The PDK used here is ASAP7 with modified .lib files: the timing, capacitance and power values were changed, while the .lef, .gds and wire RC files are unchanged. All results below are for the modified .lib, and differ from what the original PDK gives.

### config.mk
export PLATFORM = asap7
export DESIGN_NAME = plru_victim_sel_flat
export DESIGN_NICKNAME = d
export VERILOG_FILES = /design/src/rtl/lc3b_types.sv /design/src/rtl/plru_victim_sel_if.sv /design/src/rtl/plru_victim_dec.sv /design/src/rtl/plru_victim_sel.sv /design/src/flat_wrapper.sv
export SDC_FILE = /design/constraint.sdc
export NUM_CORES = 1
export LEC_CHECK = 0
export BC_NLDM_LIB_FILES = /design/modified/asap7sc7p5t_AO_RVT_FF_nldm_211120.lib /design/modified/asap7sc7p5t_INVBUF_RVT_FF_nldm_220122.lib /design/modified/asap7sc7p5t_OA_RVT_FF_nldm_211120.lib /design/modified/asap7sc7p5t_SIMPLE_RVT_FF_nldm_211120.lib /design/modified/asap7sc7p5t_SEQ_RVT_FF_nldm_220123.lib
export BUFFER_PORTS_ARGS = -buffer_cell BUFx3_ASAP7_75t_R
export CAP_MARGIN = 25
export CORE_MARGIN = 1
export CORE_UTILIZATION = 48
export CORNER = BC
export DETAILED_ROUTE_END_ITERATION = 10
export GPL_TIMING_DRIVEN = 0
export PLACE_DENSITY = 0.65
export SYNTH_ARGS = -nofsm -noshare
export SYNTH_HDL_FRONTEND = slang
export SYNTH_SLANG_ARGS = --single-unit
### constraint.sdc
# times in ps, capacitances in fF
create_clock -name clk -period 400 [get_ports clk]
set_input_delay 60 -clock clk [delete_from_list [all_inputs] [get_ports clk]]
set_output_delay 60 -clock clk [all_outputs]
set_load 1 [all_outputs]
### src/rtl/lc3b_types.sv
// rtl/lc3b_types.sv - shared LC-3b datapath types; way-index and PLRU state types
package lc3b_types;

    typedef logic [1:0] lc3b_2bit;
    typedef logic [2:0] lc3b_3bit;

    localparam lc3b_3bit PLRU_RESET = 3'b000;

endpackage

### src/rtl/plru_victim_sel_if.sv
// rtl/plru_victim_sel_if.sv - hit/alloc/victim-request bus between cache control and PLRU block
interface plru_victim_sel_if
    import lc3b_types::*;
#(
    parameter int INDEX_W = 3
);

    logic               hit_valid;
    logic [INDEX_W-1:0] hit_index;
    lc3b_2bit           hit_way;
    logic               vreq;
    logic [INDEX_W-1:0] vreq_index;
    logic [3:0]         way_valid;
    logic               vack;
    lc3b_2bit           victim_way;
    logic               alloc;
    logic [INDEX_W-1:0] alloc_index;

    modport master (
        output hit_valid, hit_index, hit_way,
        output vreq, vreq_index, way_valid,
        output alloc, alloc_index,
        input  vack, victim_way
    );

    modport slave (
        input  hit_valid, hit_index, hit_way,
        input  vreq, vreq_index, way_valid,
        input  alloc, alloc_index,
        output vack, victim_way
    );

endinterface

### src/rtl/plru_victim_dec.sv
// rtl/plru_victim_dec.sv - combinational tree-PLRU victim decode, 3-bit state to way
module plru_victim_dec
    import lc3b_types::*;
(
    input  lc3b_3bit state,
    output lc3b_2bit way
);

    // Walk away from the most recently used half, then away from its MRU way.
    always_comb begin
        if (state[2]) begin
            way = state[0] ? 2'd3 : 2'd2;
        end else begin
            way = state[1] ? 2'd1 : 2'd0;
        end
    end

endmodule

### src/rtl/plru_victim_sel.sv
// rtl/plru_victim_sel.sv - per-set tree PLRU state and victim responder; PLRU_INVALID_FIRST_EN prefers invalid ways
module plru_victim_sel
    import lc3b_types::*;
#(
    parameter int NUM_SETS = 8,
    parameter int INDEX_W  = 3
)(
    input  logic              clk,
    input  logic              reset,
    plru_victim_sel_if.slave  bus
);

    lc3b_3bit lru_q [NUM_SETS];
    lc3b_3bit lru_d [NUM_SETS];
    logic     vack_q;
    logic     vack_d;
    lc3b_2bit victim_way_q;
    lc3b_2bit victim_way_d;

    logic     hit_en;
    logic     alloc_en;
    lc3b_3bit hit_state;
    lc3b_3bit alloc_base;
    lc3b_3bit req_state;
    lc3b_2bit plru_way;
    lc3b_2bit pick_way;

    function automatic logic in_range(input logic [INDEX_W-1:0] idx);
        return 32'(idx) < 32'(NUM_SETS);
    endfunction

    function automatic lc3b_3bit plru_touch(input lc3b_3bit s, input lc3b_2bit w);
        case (w)
            2'd0:    return {2'b11, s[0]};
            2'd1:    return {2'b10, s[0]};
            2'd2:    return {1'b0, s[1], 1'b1};
            default: return {1'b0, s[1], 1'b0};
        endcase
    endfunction

    // The alloc fills the way presented on the last vack, and lands after any same-set hit.
    always_comb begin
        hit_en     = bus.hit_valid && in_range(bus.hit_index);
        alloc_en   = bus.alloc && in_range(bus.alloc_index);
        hit_state  = plru_touch(lru_q[bus.hit_index], bus.hit_way);
        alloc_base = (hit_en && (bus.hit_index == bus.alloc_index)) ? hit_state
                                                                    : lru_q[bus.alloc_index];
        for (int i = 0; i < NUM_SETS; i++) begin
            lru_d[i] = lru_q[i];
        end
        if (hit_en) begin
            lru_d[bus.hit_index] = hit_state;
        end
        if (alloc_en) begin
            lru_d[bus.alloc_index] = plru_touch(alloc_base, victim_way_q);
        end
    end

    // Requests see this cycle's hit/alloc updates by decoding the next-state value.
    always_comb begin
        req_state = in_range(bus.vreq_index) ? lru_d[bus.vreq_index] : PLRU_RESET;
    end

    plru_victim_dec u_dec (
        .state (req_state),
        .way   (plru_way)
    );

`ifdef PLRU_INVALID_FIRST_EN
    always_comb begin
        pick_way = plru_way;
        if (bus.way_valid != 4'b1111) begin
            pick_way = 2'd3;
            for (int w = 3; w >= 0; w--) begin
                if (!bus.way_valid[w]) begin
                    pick_way = 2'(w);
                end
            end
        end
    end
`else
    logic unused_way_valid;
    assign unused_way_valid = ^bus.way_valid;
    assign pick_way         = plru_way;
`endif

    always_comb begin
        vack_d       = bus.vreq;
        victim_way_d = bus.vreq ? pick_way : victim_way_q;
    end

    always_ff @(posedge clk or posedge reset) begin
        if (reset) begin
            for (int i = 0; i < NUM_SETS; i++) begin
                lru_q[i] <= PLRU_RESET;
            end
            vack_q       <= 1'b0;
            victim_way_q <= 2'd0;
        end else begin
            for (int i = 0; i < NUM_SETS; i++) begin
                lru_q[i] <= lru_d[i];
            end
            vack_q       <= vack_d;
            victim_way_q <= victim_way_d;
        end
    end

    assign bus.vack       = vack_q;
    assign bus.victim_way = victim_way_q;

endmodule

### src/flat_wrapper.sv
// flat-port wrapper written by rule: the top's interface ports become plain ports
module plru_victim_sel_flat import lc3b_types::*;
#(
    parameter int NUM_SETS = 8,
    parameter int INDEX_W  = 3
)
  (clk, reset, bus_hit_valid, bus_hit_index, bus_hit_way, bus_vreq, bus_vreq_index, bus_way_valid, bus_alloc, bus_alloc_index, bus_vack, bus_victim_way);
  plru_victim_sel_if #(.INDEX_W(INDEX_W)) bus_i ();
  input  logic clk;
  input  logic reset;
  input wire logic [$bits(bus_i.hit_valid)-1:0] bus_hit_valid;
  input wire logic [$bits(bus_i.hit_index)-1:0] bus_hit_index;
  input wire logic [$bits(bus_i.hit_way)-1:0] bus_hit_way;
  input wire logic [$bits(bus_i.vreq)-1:0] bus_vreq;
  input wire logic [$bits(bus_i.vreq_index)-1:0] bus_vreq_index;
  input wire logic [$bits(bus_i.way_valid)-1:0] bus_way_valid;
  input wire logic [$bits(bus_i.alloc)-1:0] bus_alloc;
  input wire logic [$bits(bus_i.alloc_index)-1:0] bus_alloc_index;
  output wire logic [$bits(bus_i.vack)-1:0] bus_vack;
  output wire logic [$bits(bus_i.victim_way)-1:0] bus_victim_way;
  assign bus_i.hit_valid = bus_hit_valid;
  assign bus_i.hit_index = bus_hit_index;
  assign bus_i.hit_way = bus_hit_way;
  assign bus_i.vreq = bus_vreq;
  assign bus_i.vreq_index = bus_vreq_index;
  assign bus_i.way_valid = bus_way_valid;
  assign bus_i.alloc = bus_alloc;
  assign bus_i.alloc_index = bus_alloc_index;
  assign bus_vack = bus_i.vack;
  assign bus_victim_way = bus_i.victim_way;
  plru_victim_sel #(.NUM_SETS(NUM_SETS), .INDEX_W(INDEX_W)) u_core (.clk(clk), .reset(reset), .bus(bus_i));
endmodule
### asap7_excerpts/config.mk
# Some lines of asap7/config.mk
# The design's config.mk overrides what is set with ?=.
export DONT_USE_CELLS          = *x1p*_ASAP7* *xp*_ASAP7*
export DONT_USE_CELLS          += SDF* ICG*
export IO_PLACER_H             ?= M4
export IO_PLACER_V             ?= M5
export MIN_ROUTING_LAYER       ?= M2
export MIN_CLK_ROUTING_LAYER   ?= M4
export MAX_ROUTING_LAYER       ?= M7
### asap7_excerpts/tech.lef
# Some lines of asap7/lef/asap7_tech_1x_201209.lef
LAYER M2
  TYPE ROUTING ;
  DIRECTION HORIZONTAL ;
  WIDTH 0.018 ;
  PITCH 0.045 0.036 ;
END M2
LAYER M3
  TYPE ROUTING ;
  DIRECTION VERTICAL ;
  PITCH 0.036 ;
  WIDTH 0.018 ;
END M3
LAYER M4
  TYPE ROUTING ;
  DIRECTION HORIZONTAL ;
  PITCH 0.048 ;
  WIDTH 0.024 ;
END M4
LAYER M5
  TYPE ROUTING ;
  DIRECTION VERTICAL ;
  PITCH 0.048 ;
  WIDTH 0.024 ;
END M5
LAYER M6
  TYPE ROUTING ;
  DIRECTION HORIZONTAL ;
  PITCH 0.064 ;
  WIDTH 0.032 ;
END M6
LAYER M7
  TYPE ROUTING ;
  DIRECTION VERTICAL ;
  PITCH 0.064 ;
  WIDTH 0.032 ;
  TYPE ROUTING ;
  DIRECTION VERTICAL ;
END M7
# Some lines of asap7/lef/asap7sc7p5t_28_R_1x_220121a.lef
SITE asap7sc7p5t
  CLASS CORE ;
  SIZE 0.054 BY 0.270 ;
END asap7sc7p5t
### asap7_excerpts/setRC.tcl
# Some lines of asap7/setRC.tcl
# kohm/um and fF/um, for estimates until the routed wires are extracted.
set_layer_rc -layer M2 -resistance 4.62311E-02 -capacitance 1.84542E-01
set_layer_rc -layer M3 -resistance 3.63251E-02 -capacitance 1.53955E-01
set_layer_rc -layer M4 -resistance 2.03083E-02 -capacitance 1.89434E-01
set_layer_rc -layer M5 -resistance 1.93005E-02 -capacitance 1.71593E-01
set_layer_rc -layer M6 -resistance 1.18619E-02 -capacitance 1.76146E-01
set_layer_rc -layer M7 -resistance 1.25311E-02 -capacitance 1.47030E-01
set_wire_rc -signal -resistance 3.23151E-02 -capacitance 1.73323E-01
set_wire_rc -clock -resistance 5.13971E-02 -capacitance 1.44549E-01
### asap7_excerpts/modified/cells.lib
/* modified .lib: these are not the original PDK's values */
/* An excerpt, not the whole library; the values are the modified ones that the flow read. It holds,
   for a selection of cell families, the type with the most total area after synthesis. Some cells
   of the worst setup path after layout are included. Some of that path's arcs have their delay
   table, with only the index points near the path's slews and loads. Where several tables fit an
   arc's edges, the slowest sets its delay; tables that set no delay on this path are left out.
   Further tables are examples, with their first few index points only. Units and nominal
   conditions, the same in each file, are given once. Other cells, attributes and tables are
   omitted. */
/* /design/modified/asap7sc7p5t_AO_RVT_FF_nldm_211120.lib (modified) */
library (asap7sc7p5t_AO_RVT_FF_nldm_211120) {
  delay_model : table_lookup;
  capacitive_load_unit (1,ff);
  leakage_power_unit : "1pW";
  time_unit : "1ps";
  voltage_unit : "1V";
  nom_voltage : 0.77;
  lu_table_template (delay_template_7x7_x1) {
    variable_1 : input_net_transition;
    variable_2 : total_output_net_capacitance;
  }
  cell (AO21x1_ASAP7_75t_R) {
    area : 0.08748;
    leakage_power () {
      value : 28.7053;
    }
    pin (Y) {
      direction : output;
      function : "(A1 * A2) + (B)";
    }
    pin (A1) {
      direction : input;
      capacitance : 0.694409;
      rise_capacitance : 0.694409;
      fall_capacitance : 0.684989;
    }
    pin (A2) {
      direction : input;
      capacitance : 0.710274;
      rise_capacitance : 0.710274;
      fall_capacitance : 0.710081;
    }
    pin (B) {
      direction : input;
      capacitance : 0.710599;
      rise_capacitance : 0.702036;
      fall_capacitance : 0.710599;
    }
  }
  cell (AO32x1_ASAP7_75t_R) {
    area : 0.11664;
    pin (Y) {
      direction : output;
      function : "(A1 * A2 * A3) + (B1 * B2)";
      timing () {
        related_pin : "A3";
        timing_sense : positive_unate;
        timing_type : combinational;
        when : "(A1 * A2 * B1 * !B2)";
        cell_fall (delay_template_7x7_x1) {
          index_1 ("5, 10");
          index_2 ("0.72, 1.44");
          values ( \
            "22.2443, 24.7641", \
            "23.4455, 25.9708" \
          );
        }
      }
    }
    pin (A1) {
      direction : input;
      capacitance : 0.622645;
      rise_capacitance : 0.617157;
      fall_capacitance : 0.622645;
    }
    pin (A2) {
      direction : input;
      capacitance : 0.526105;
      rise_capacitance : 0.526105;
      fall_capacitance : 0.522355;
    }
    pin (A3) {
      direction : input;
      capacitance : 0.579542;
      rise_capacitance : 0.579542;
      fall_capacitance : 0.575492;
    }
    pin (B1) {
      direction : input;
      capacitance : 0.544218;
      rise_capacitance : 0.543378;
      fall_capacitance : 0.544218;
    }
    pin (B2) {
      direction : input;
      capacitance : 0.49626;
      rise_capacitance : 0.49626;
      fall_capacitance : 0.49051;
    }
  }
}
/* /design/modified/asap7sc7p5t_INVBUF_RVT_FF_nldm_220122.lib (modified) */
library (asap7sc7p5t_INVBUF_RVT_FF_nldm_211120) {
  lu_table_template (delay_template_7x7_x1) {
    variable_1 : input_net_transition;
    variable_2 : total_output_net_capacitance;
  }
  cell (BUFx6f_ASAP7_75t_R) {
    area : 0.1458;
    leakage_power () {
      value : 104.372;
    }
    pin (Y) {
      direction : output;
      function : "A";
      timing () {
        related_pin : "A";
        timing_sense : positive_unate;
        timing_type : combinational;
        cell_rise (delay_template_7x7_x1) {
          index_1 ("5, 10");
          index_2 ("2.88, 5.76, 11.52, 23.04");
          values ( \
            "7.26674, 8.37089, 10.2803, 13.7871", \
            "8.29088, 9.38945, 11.2822, 14.7877" \
          );
        }
      }
    }
    pin (A) {
      direction : input;
      capacitance : 1.53313;
      rise_capacitance : 1.53313;
      fall_capacitance : 1.52906;
    }
  }
  cell (INVx1_ASAP7_75t_R) {
    area : 0.04374;
    leakage_power () {
      value : 12.068;
    }
    pin (Y) {
      direction : output;
      function : "!A";
    }
    pin (A) {
      direction : input;
      capacitance : 0.752088;
      rise_capacitance : 0.752046;
      fall_capacitance : 0.752088;
    }
  }
  cell (INVx3_ASAP7_75t_R) {
    area : 0.0729;
    pin (Y) {
      direction : output;
      function : "!A";
      timing () {
        related_pin : "A";
        timing_sense : negative_unate;
        timing_type : combinational;
        cell_fall (delay_template_7x7_x1) {
          index_1 ("10, 20, 40");
          index_2 ("1.44, 2.88, 5.76");
          values ( \
            "5.22501, 6.9267, 9.62887", \
            "6.4828, 8.81362, 12.3793", \
            "8.04362, 11.103, 15.9032" \
          );
        }
      }
    }
    pin (A) {
      direction : input;
      capacitance : 2.15539;
      rise_capacitance : 2.15454;
      fall_capacitance : 2.15539;
    }
  }
}
/* /design/modified/asap7sc7p5t_OA_RVT_FF_nldm_211120.lib (modified) */
library (asap7sc7p5t_OA_RVT_FF_nldm_211120) {
  lu_table_template (delay_template_7x7_x1) {
    variable_1 : input_net_transition;
    variable_2 : total_output_net_capacitance;
  }
  power_lut_template (power_template_7x7_x1) {
    variable_1 : input_transition_time;
    variable_2 : total_output_net_capacitance;
  }
  cell (OA211x2_ASAP7_75t_R) {
    area : 0.11664;
    leakage_power () {
      value : 40.6519;
    }
    pin (Y) {
      direction : output;
      function : "(A1 * B * C) + (A2 * B * C)";
      timing () {
        related_pin : "B";
        timing_sense : positive_unate;
        timing_type : combinational;
        when : "(A1 * A2 * C)";
        cell_fall (delay_template_7x7_x1) {
          index_1 ("5, 10");
          index_2 ("1.44, 2.88, 5.76");
          values ( \
            "17.1325, 19.0614, 22.1253", \
            "18.1935, 20.1202, 23.1912" \
          );
        }
      }
      internal_power () {
        related_pin : "C";
        when : "(!A1 * A2 * B)";
        rise_power (power_template_7x7_x1) {
          index_1 ("5, 10, 20");
          index_2 ("1.44, 2.88");
          values ( \
            "0.261221, 0.26805", \
            "0.258798, 0.265396", \
            "0.255792, 0.261365" \
          );
        }
      }
    }
    pin (A1) {
      direction : input;
      capacitance : 0.557401;
      rise_capacitance : 0.552738;
      fall_capacitance : 0.557401;
    }
    pin (A2) {
      direction : input;
      capacitance : 0.587532;
      rise_capacitance : 0.587169;
      fall_capacitance : 0.587532;
    }
    pin (B) {
      direction : input;
      capacitance : 0.450128;
      rise_capacitance : 0.450128;
      fall_capacitance : 0.4432;
    }
    pin (C) {
      direction : input;
      capacitance : 0.460679;
      rise_capacitance : 0.460679;
      fall_capacitance : 0.452316;
    }
  }
}
/* /design/modified/asap7sc7p5t_SIMPLE_RVT_FF_nldm_211120.lib (modified) */
library (asap7sc7p5t_SIMPLE_RVT_FF_nldm_250407) {
  lu_table_template (delay_template_7x7) {
    variable_1 : input_net_transition;
    variable_2 : total_output_net_capacitance;
  }
  power_lut_template (power_template_7x7) {
    variable_1 : input_transition_time;
    variable_2 : total_output_net_capacitance;
  }
  cell (AND2x2_ASAP7_75t_R) {
    area : 0.08748;
    cell_leakage_power : 62.1449;
    leakage_power () {
      value : 62.1449;
    }
    pin (Y) {
      direction : output;
      function : "(A * B)";
      timing () {
        related_pin : "B";
        timing_sense : positive_unate;
        timing_type : combinational;
        cell_fall (delay_template_7x7) {
          index_1 ("10, 20, 40");
          index_2 ("1.44, 2.88, 5.76");
          values ( \
            "10.4329, 11.936, 14.498", \
            "12.5756, 14.0685, 16.6417", \
            "15.7983, 17.3856, 20.0238" \
          );
        }
      }
    }
    pin (A) {
      direction : input;
      capacitance : 0.695598;
      rise_capacitance : 0.695598;
      fall_capacitance : 0.68171;
    }
    pin (B) {
      direction : input;
      capacitance : 0.709724;
      rise_capacitance : 0.708651;
      fall_capacitance : 0.709724;
    }
  }
  cell (NAND2x1_ASAP7_75t_R) {
    area : 0.08748;
    cell_leakage_power : 51.8462;
    leakage_power () {
      value : 51.8462;
    }
    pin (Y) {
      direction : output;
      function : "(!A) + (!B)";
      timing () {
        related_pin : "A";
        timing_sense : negative_unate;
        timing_type : combinational;
        cell_rise (delay_template_7x7) {
          index_1 ("5, 10");
          index_2 ("0.72, 1.44, 2.88");
          values ( \
            "6.66925, 8.39119, 11.7384", \
            "8.07882, 9.81105, 13.181" \
          );
        }
      }
      internal_power () {
        related_pin : "B";
        rise_power (power_template_7x7) {
          index_1 ("5, 10, 20");
          index_2 ("0.72, 1.44, 2.88");
          values ( \
            "0.240863, 0.263341, 0.283908", \
            "0.219681, 0.239183, 0.261867", \
            "0.212193, 0.223859, 0.239511" \
          );
        }
      }
    }
    pin (A) {
      direction : input;
      capacitance : 1.4782;
      rise_capacitance : 1.4782;
      fall_capacitance : 1.43207;
    }
    pin (B) {
      direction : input;
      capacitance : 1.48035;
      rise_capacitance : 1.47815;
      fall_capacitance : 1.48035;
    }
  }
  cell (NOR2x1_ASAP7_75t_R) {
    area : 0.08748;
    cell_leakage_power : 16.973;
    leakage_power () {
      value : 16.973;
    }
    pin (Y) {
      direction : output;
      function : "(!A * !B)";
      timing () {
        related_pin : "A";
        timing_sense : negative_unate;
        timing_type : combinational;
        cell_rise (delay_template_7x7) {
          index_1 ("5, 10");
          index_2 ("0.72, 1.44, 2.88");
          values ( \
            "4.53052, 5.7919, 8.25898", \
            "5.3443, 6.64594, 9.12536" \
          );
        }
      }
    }
    pin (A) {
      direction : input;
      capacitance : 1.23107;
      rise_capacitance : 1.18961;
      fall_capacitance : 1.23107;
    }
    pin (B) {
      direction : input;
      capacitance : 1.24773;
      rise_capacitance : 1.24773;
      fall_capacitance : 1.24552;
    }
  }
  cell (OR2x2_ASAP7_75t_R) {
    area : 0.08748;
    pin (Y) {
      direction : output;
      function : "(A) + (B)";
      timing () {
        related_pin : "B";
        timing_sense : positive_unate;
        timing_type : combinational;
        cell_fall (delay_template_7x7) {
          index_1 ("10, 20");
          index_2 ("1.44, 2.88, 5.76");
          values ( \
            "20.3731, 23.1924, 27.9069", \
            "23.8566, 26.6602, 31.3856" \
          );
        }
      }
    }
    pin (A) {
      direction : input;
      capacitance : 0.711908;
      rise_capacitance : 0.696274;
      fall_capacitance : 0.711908;
    }
    pin (B) {
      direction : input;
      capacitance : 0.709332;
      rise_capacitance : 0.709332;
      fall_capacitance : 0.708624;
    }
  }
  cell (OR3x1_ASAP7_75t_R) {
    area : 0.08748;
    cell_leakage_power : 37.8595;
    leakage_power () {
      value : 37.8595;
    }
    pin (Y) {
      direction : output;
      function : "(A) + (B) + (C)";
    }
    pin (A) {
      direction : input;
      capacitance : 0.810582;
      rise_capacitance : 0.810582;
      fall_capacitance : 0.809059;
    }
    pin (B) {
      direction : input;
      capacitance : 0.760352;
      rise_capacitance : 0.74581;
      fall_capacitance : 0.760352;
    }
    pin (C) {
      direction : input;
      capacitance : 0.801372;
      rise_capacitance : 0.785122;
      fall_capacitance : 0.801372;
    }
  }
  cell (OR4x1_ASAP7_75t_R) {
    area : 0.10206;
    pin (Y) {
      direction : output;
      function : "(A) + (B) + (C) + (D)";
      timing () {
        related_pin : "C";
        timing_sense : positive_unate;
        timing_type : combinational;
        cell_fall (delay_template_7x7) {
          index_1 ("5, 10");
          index_2 ("0.72, 1.44");
          values ( \
            "28.7626, 32.0774", \
            "29.7901, 33.0895" \
          );
        }
      }
    }
    pin (A) {
      direction : input;
      capacitance : 0.814593;
      rise_capacitance : 0.814593;
      fall_capacitance : 0.812671;
    }
    pin (B) {
      direction : input;
      capacitance : 0.76092;
      rise_capacitance : 0.746659;
      fall_capacitance : 0.76092;
    }
    pin (C) {
      direction : input;
      capacitance : 0.759294;
      rise_capacitance : 0.743586;
      fall_capacitance : 0.759294;
    }
    pin (D) {
      direction : input;
      capacitance : 0.781749;
      rise_capacitance : 0.764671;
      fall_capacitance : 0.781749;
    }
  }
  cell (TIEHIx1_ASAP7_75t_R) {
    area : 0.04374;
    cell_leakage_power : 0.467017;
    leakage_power () {
      value : 0.467017;
    }
    pin (H) {
      direction : output;
      function : "1";
    }
  }
  cell (XNOR2x2_ASAP7_75t_R) {
    area : 0.16038;
    cell_leakage_power : 81.8135;
    leakage_power () {
      value : 81.8135;
    }
    pin (Y) {
      direction : output;
      function : "(A * B) + (!A * !B)";
      timing () {
        related_pin : "A";
        timing_sense : non_unate;
        timing_type : combinational;
        cell_rise (delay_template_7x7) {
          index_1 ("5, 10, 20");
          index_2 ("1.44, 2.88");
          values ( \
            "23.0162, 25.533", \
            "24.2987, 26.8215", \
            "26.5433, 29.0629" \
          );
        }
      }
    }
    pin (A) {
      direction : input;
      capacitance : 1.36362;
      rise_capacitance : 1.35555;
      fall_capacitance : 1.36362;
    }
    pin (B) {
      direction : input;
      capacitance : 1.27807;
      rise_capacitance : 1.27807;
      fall_capacitance : 1.15695;
    }
  }
}
/* /design/modified/asap7sc7p5t_SEQ_RVT_FF_nldm_220123.lib (modified) */
library (asap7sc7p5t_SEQ_RVT_FF_nldm_220123) {
  lu_table_template (delay_template_7x7) {
    variable_1 : input_net_transition;
    variable_2 : total_output_net_capacitance;
  }
  power_lut_template (passive_power_template_7x1) {
    variable_1 : input_transition_time;
  }
  cell (DFFASRHQNx1_ASAP7_75t_R) {
    area : 0.37908;
    leakage_power () {
      value : 141.097;
    }
    pin (QN) {
      direction : output;
      function : "IQN";
      timing () {
        related_pin : "CLK";
        timing_sense : non_unate;
        timing_type : rising_edge;
        cell_rise (delay_template_7x7) {
          index_1 ("5, 10, 20");
          index_2 ("0.72, 1.44, 2.88");
          values ( \
            "26.5996, 29.1426, 33.3399", \
            "27.6905, 30.2407, 34.44", \
            "29.6401, 32.1906, 36.3896" \
          );
        }
      }
    }
    pin (CLK) {
      direction : input;
      capacitance : 0.513215;
      rise_capacitance : 0.513215;
      fall_capacitance : 0.513017;
      internal_power () {
        when : "(!D * !RESETN * !SETN * !QN)";
        rise_power (passive_power_template_7x1) {
          index_1 ("5, 10, 20");
          values ( \
            "0.364605, 0.359329, 0.354219" \
          );
        }
      }
    }
    pin (D) {
      direction : input;
      capacitance : 0.635898;
      rise_capacitance : 0.635898;
      fall_capacitance : 0.632921;
    }
    pin (RESETN) {
      direction : input;
      capacitance : 0.818967;
      rise_capacitance : 0.818967;
      fall_capacitance : 0.816309;
    }
    pin (SETN) {
      direction : input;
      capacitance : 1.18775;
      rise_capacitance : 1.18535;
      fall_capacitance : 1.18775;
    }
    ff (IQN,IQNN) {
      clear : "!SETN";
      clocked_on : "CLK";
      next_state : "!D";
      preset : "!RESETN";
    }
  }
}
(results with the modified .lib)
---- Word-level counts from Yosys, hierarchy flattened ----
Index checks and enable logic that the tools add are counted.
Widths: inputs -> output; s select.
word-level totals
  register bits after elaboration ......... 27
  bits in latches ......................... 0
  bits in writable memories ............... 0
  ROM bits ................................ 0
  output and inout bits ................... 3
  word-level logic and storage cells ...... 52
  memories ................................ 0
operators by class
  add/sub/neg operators ................... 0
  $mul .................................... 0
  div/mod/pow operators ................... 0
  $lt $le $gt $ge ......................... 5
  eq/ne operators ......................... 5
  shift-type cells ........................ 0
  mux-type cells .......................... 24
  bitwise gates (word level) .............. 3
  reduce and logical (&&, ||, !) cells .... 5
operators by type and width
  operator            number
  $bwmux 24           2
  $mux 24             2
  $bmux 3 s3          3
  $demux 3 s3         2
  $pmux 3 s3          2
  $mux 3              5
  $ge 4x4->1 const B  3
  $mux 2              6
  $not 3->4           3
  $lt 4x1->1 const B  2
  $eq 2x1->1 const B  2
  $eq 2x2->1 const B  2
  $logic_not 2->1     2
  $eq 3x3->1          1
  $logic_and 1x1->1   3
  $mux 1              2

---- Logic depth before layout (Yosys ltp) ----
  depth after elaboration ................. 15
  depth in mapped cells ................... 12
  gate-level depth less buffers ........... 9

---- Hierarchy ----
From an unflattened synthesis, not the netlist that was laid out.
unflattened totals
  cells, all modules ...................... 286
  area total of the unflattened synthesis .. 34.773 µm²
by module, submodules not included
  module           instances  cells each  area an instance (µm²)  sequential area each (µm²)
  plru_victim_sel  1          282         34.409                  10.235
  plru_victim_dec  1          4           0.364                   0.000

---- Worst setup path after synthesis ----
OpenSTA, ideal clock, no wires.
  path kind ............................... input-to-reg
  start ................................... input bus_alloc_index[2]
  end ..................................... register u_core.victim_way_q[0] (netlist: u_core.bus.victim_way[0])
  setup time .............................. 4.2 ps
  arrival ................................. 243.2 ps
  data required time ...................... 395.8 ps
  slack ................................... 152.6 ps
  cell stages on the path ................. 11
  path through ............................ BUFx6f > INVx3 > AND2x2 > OA211x2 > OR4x1 > AO221x1 > BUFx3 > OR2x2 > AO32x1 > OA222x2 > AO221x1
between the ends
  cells in the longest elaborated chain, start to end .. 14
  elaborated cells between the ends (all ways) .. 22
  those cells by class .................... order compare (2); eq/ne (1); mux (16); bitwise (1); reduce/logical (2)
ends and longest elaborated chain
  what                                         RTL line                                      text
  from (decl)                                  flat_wrapper.sv:18                            input wire logic [$bits(bus_i.alloc_index)-1:0] bus_alloc_index;
  $not 3->4 (not written as such)              plru_victim_sel.sv:47, plru_victim_sel.sv:55
  $bmux 3 s3                                   plru_victim_sel.sv:47                         : lru_q[bus.alloc_index];
  $mux 2 (not written as such) (2 in a row)    plru_victim_sel.sv:47
  $mux 2                                       plru_victim_sel.sv:46                         alloc_base = (hit_en && (bus.hit_index == bus.alloc_index)) ? hit_state
  $pmux 3 s3                                   plru_victim_sel.sv:33                         case (w)
  $mux 3                                       plru_victim_sel.sv:54                         if (alloc_en) begin
  $bwmux 24 *                                  plru_victim_sel.sv:55                         lru_d[bus.alloc_index] = plru_touch(alloc_base, victim_way_q);
  $mux 24 *                                    plru_victim_sel.sv:54
  $bmux 3 s3 *                                 plru_victim_sel.sv:61                         req_state = in_range(bus.vreq_index) ? lru_d[bus.vreq_index] : PLRU_RESET;
  $mux 3 (not written as such) * (2 in a row)  plru_victim_sel.sv:61
  $mux 1, on equally long branches             plru_victim_dec.sv:14, plru_victim_dec.sv:12
  $mux 2 *                                     plru_victim_dec.sv:11                         if (state[2]) begin
  to (signal assigned)                         plru_victim_sel.sv:104                        victim_way_q <= victim_way_d;
  to (decl)                                    plru_victim_sel.sv:17                         lc3b_2bit victim_way_q;
Mark *: on every way between the ends. The rest lies on a longest branch, timed or not. The select of a mux whose other input is x is not followed.
A chain may end at the register's enable or synchronous reset.

---- Final worst setup path ----
Ends and elaborated chain as after synthesis.

---- Cells and area after synthesis, for the excerpt's cell types ----
cells by type
  cell              number  area (µm²)
  DFFASRHQNx1       27      10.235
  OA211x2           24      2.799
  NAND2x1           30      2.624
  AO21x1            24      2.100
  AND2x2            16      1.400
  OR3x1             13      1.137
  INVx1             24      1.050
  OR2x2             12      1.050
  BUFx6f            7       1.021
  NOR2x1            8       0.700
  XNOR2x2           2       0.321
  OR4x1             3       0.306
  AO32x1            2       0.233
  INVx3             1       0.073
  TIEHIx1           1       0.044
  other types (23)  92      10.206
  all cells         286     35.298

---- Worst setup path after layout, arc by arc ----
Loads are pin plus wire capacitance. Wire resistance can move a delay away from a plain table lookup.
start of the path
  path kind ............................... input-to-reg
  arrival at the input port ............... 60.0 ps
arc by arc
  cell     arc      transitions   wire delay to the input (ps)  input transition (ps)  output load (fF)  cell delay (ps)
  BUFx6f   A to Y   rise to rise  0.1                           0.4                    11.25             8.0
  INVx3    A to Y   rise to fall  2.7                           13.1                   5.47              9.9
  AND2x2   B to Y   fall to fall  0.7                           13.7                   3.94              13.4
  OA211x2  B to Y   fall to fall  0.2                           9.5                    1.37              17.9
  OR4x1    C to Y   fall to fall  0.2                           7.4                    0.90              30.0
  AO221x1  B1 to Y  fall to fall  0.1                           12.3                   0.82              21.6
  BUFx3    A to Y   fall to fall  0.0                           9.8                    10.52             13.3
  OR2x2    B to Y   fall to fall  2.1                           16.0                   1.64              22.8
  AO32x1   A3 to Y  fall to fall  0.2                           9.9                    1.42              25.8
  OA222x2  B1 to Y  fall to fall  0.3                           12.4                   0.71              14.9
  AO221x1  B2 to Y  fall to fall  0.1                           5.9                    0.72              20.2
end of the path
  arrival ................................. 264.6 ps
  data required time ...................... 422.2 ps
  slack ................................... 157.6 ps

(results with the modified .lib)
==> reports/summary.txt <==
Outcome = completed
Largest area contributor in the netlist = DFFASRHQNx1
Layout Skew = 3.16 ps
Clock tree from TritonCTS = built
Final standard cell area without fillers = 39.6 um2
Number of register bits inferred by synthesis = 27
Global-route wire length before repair = 1360 um
Num Clock Sinks = 27
Final period demand of the worst path = 242 ps
# Max-Cap Violations = 0
Number of setup buffers added after CTS = 0
Filler instances = 413
H-tree depth = 1
Number of routed nets with antenna violations = 0
WHS Path Cells = 1
Highest achievable clock rate = 4120 MHz
Yosys warns = 1
Setup repair after global routing missed its margin = false
Area Growth Syn to Fin = 12.1%
Placer congestion estimate = 0.576
Number of global-route vias before repair = 2,589
Synthesized cell area = 35.3 um2
Top cells by area, synth = DFFASRHQNx1 29%, OA211x2 7.9%, NAND2x1 7.4%, AO21x1 5.9%, OA21x2 5.5%
Die Width = 10.6 um
Largest net degree at the start of global routing = 28
Part of the cycle the worst path needs = 60.6%
Critical path data arrival time = 265 ps
Switching component of the power = 0.163 mW
Total global routing overflow = 0
Estimated wirelength of the detail-placed design = 665 um
Most common cell after layout, fill and taps aside = NAND2x1
Buffer depth of the longest clock path = 2
Average vias per placed instance = 7.27
Category of the most critical setup path = input pin to register
Total global routing track utilization = 9.86%
Antenna Cells = 0
Share of layout cells above drive strength 1 = 36.9%
Initial Utilization = 49.4%
FP Rows = 31
Sequential cell area in the final layout = 10.2 um2
Final net count = 349
Highest ir drop seen on vdd = 2.24 mV
Summed negative setup slack over all endpoints = 0 ps
Placed cell areas = 39.3 um2
Worst Hold Slack = 31.5 ps
Critical Path Source Type = input pin
Clock transition at the registers of the reported paths = 23 ps
Internal cell power = 0.255 mW
Count of routing violations after the opening detailed-route iteration = 94
Total clock buffers created by CTS = 3
Utilization after layout = 55.4%
Static leakage power = 11.3 nW
Combinational power share = 49.6%
Required time of the critical path = 422 ps
Worst Reg2Reg Path Length in Cells = 10
Switch share = 38.9%
Synth unique cells = 38
Multi-input combinational cell area = 21.9 um2
Syn avg cell area = 0.123 um2
Critical Path End Type = register
I/O Buffers = 12
Boundary pin count = 23
Die Footprint = 112 um2
Power share of the clock group = 10.9%
Number of optimization iterations in the first detailed-route pass = 4
Total length of routed wires = 893 um
Type of the most critical hold path = input pin to register
Core footprint = 71.4 um2
Final Hold Viols = 0
Setup violations, final = 0
Clock latency on the worst-skew pair = 26 ps
Power density over the cells = 10,600 nW/um2
Worst-path fanout max = 10
Proportion of netlist area held by the largest area contributor = 29.0%
Pin slew with the least headroom to its limit = 192 ps
Post-Syn Instances = 286
Post-route total power = 0.418 mW
Sequential cell fraction of total power = 39.6%
Height of the die = 10.6 um
Clk Tree Root Cell = BUFx2
Detailed-route wire length per cell = 2.29 um
Slew margin rel. = 39.9%
Post-CTS sizing = 0
Residual DRC = 0
Final number of max-transition violations = 0
Most used cells in the layout excluding fill and tap cells = 30 x NAND2x1, 27 x DFFASRHQNx1, 27 x TIEHIx1
Routed via count = 2,834
Number of buffers inserted for hold repair after clock tree synthesis = 0
Share of the yosys chip area belonging to registers = 29.0%
-- path summary, 6_finish.rpt --
| check | start | end | slack (ps) |
|---|---|---|---|
| min in group asynchronous | reset | u_core.lru_q[17]$_DFF_PP0_ | 83 |
| max in group asynchronous | reset | u_core.lru_q[23]$_DFF_PP0_ | 288 |
| hold reg to reg | u_core.lru_q[23]$_DFF_PP0_ | u_core.lru_q[23]$_DFF_PP0_ | 44 |
| setup reg to reg | u_core.lru_q[19]$_DFF_PP0_ | u_core.bus.victim_way[0]$_DFFE_PP0P_ | 171 |
| hold / removal | bus_vreq | u_core.bus.vack$_DFF_PP0_ | 32 |
| setup / recovery | bus_alloc_index[2] | u_core.bus.victim_way[0]$_DFFE_PP0P_ | 158 |
-- layer usage --
layer / global-route usage, % / wire, um
M7: 0 / 0
M3: 19.8 / 418
M2: 23.9 / 356
M4: 2.52 / 105
M5: 1.52 / 13
M6: 0 / 0
-- cells by family (layout without fill, tap and decap cells) --
logic type,Yosys count,after routing,share of synthesized area [%]
and+or+nand+nor,110,110,28.5
AOI/OAI and AO/OA,100,100,32.3
other,1,27,0.124
buffers and inverters,45,61,8.76
xor gates and xnor gates,3,3,1.40
DFF,27,27,29.0
-- registers in the layout (all words and copies together) (netlist names) --
signal / flops
u_core.lru_q: 24
u_core.bus.vack: 1
u_core.bus.victim_way: 2
-- synthesized netlist by cell type (all sizes together) --
| cell | n |
|---|---|
| OA222 | 1 |
| OA211 | 24 |
| AND3 | 14 |
| AND2 | 17 |
| OR4 | 4 |
| OA21 | 19 |
| DFFASRHQN | 27 |
| INV | 30 |
| AND4 | 9 |
| AO31 | 2 |
| NOR2 | 9 |
| OR2 | 12 |
| XNOR2 | 3 |
| OA33 | 1 |
| AOI21 | 3 |
| OA31 | 1 |
| OR3 | 13 |
| AO32 | 2 |
| AO221 | 6 |
| NAND3 | 1 |
| BUF | 15 |
| NAND2 | 30 |
| OR5 | 1 |
| TIEHI | 1 |
| AOI211 | 1 |
| OA22 | 2 |
| AO21 | 25 |
| OAI21 | 13 |
-- critical path: stages --
cell     delay [ps]
BUFx6f            8
INVx3            10
AND2x2           13
OA211x2          18
OR4x1            30
AO221x1          22
BUFx3            13
OR2x2            23
AO32x1           26
OA222x2          15
AO221x1          20
-- layout make-up --
| class | count | area share [%] |
|---|---|---|
| plain buffers | 15 | 4.24 |
| inverters | 30 | 3.57 |
| flip-flops and latches | 27 | 25.9 |
| well taps | 62 | 4.57 |
| tie cells | 27 | 2.98 |
| repair buffers | 12 | 2.65 |
| multi-input cells | 213 | 55.4 |
| clock buffers | 4 | 0.737 |
-- metrics by stage --
stage	worst slack (ps)	instances
3_5_place_dp	135	386
3_3_place_gp	136	386
4_1_cts	161	390
5_1_grt	155	390
2_1_floorplan	153	312
6_report	158	390
-- power by group through the flow --
stage | clock, mW | sequential (mW) | combinational, mW
after floorplan | 0 | 0.165 | 0.176
after global placement | 0 | 0.168 | 0.205
after detailed placement | 0 | 0.168 | 0.205
after CTS | 0.0459 | 0.165 | 0.206
after global routing | 0.0484 | 0.167 | 0.215
final | 0.0454 | 0.165 | 0.207
Note: power is estimated with default switching activity, not from simulation.
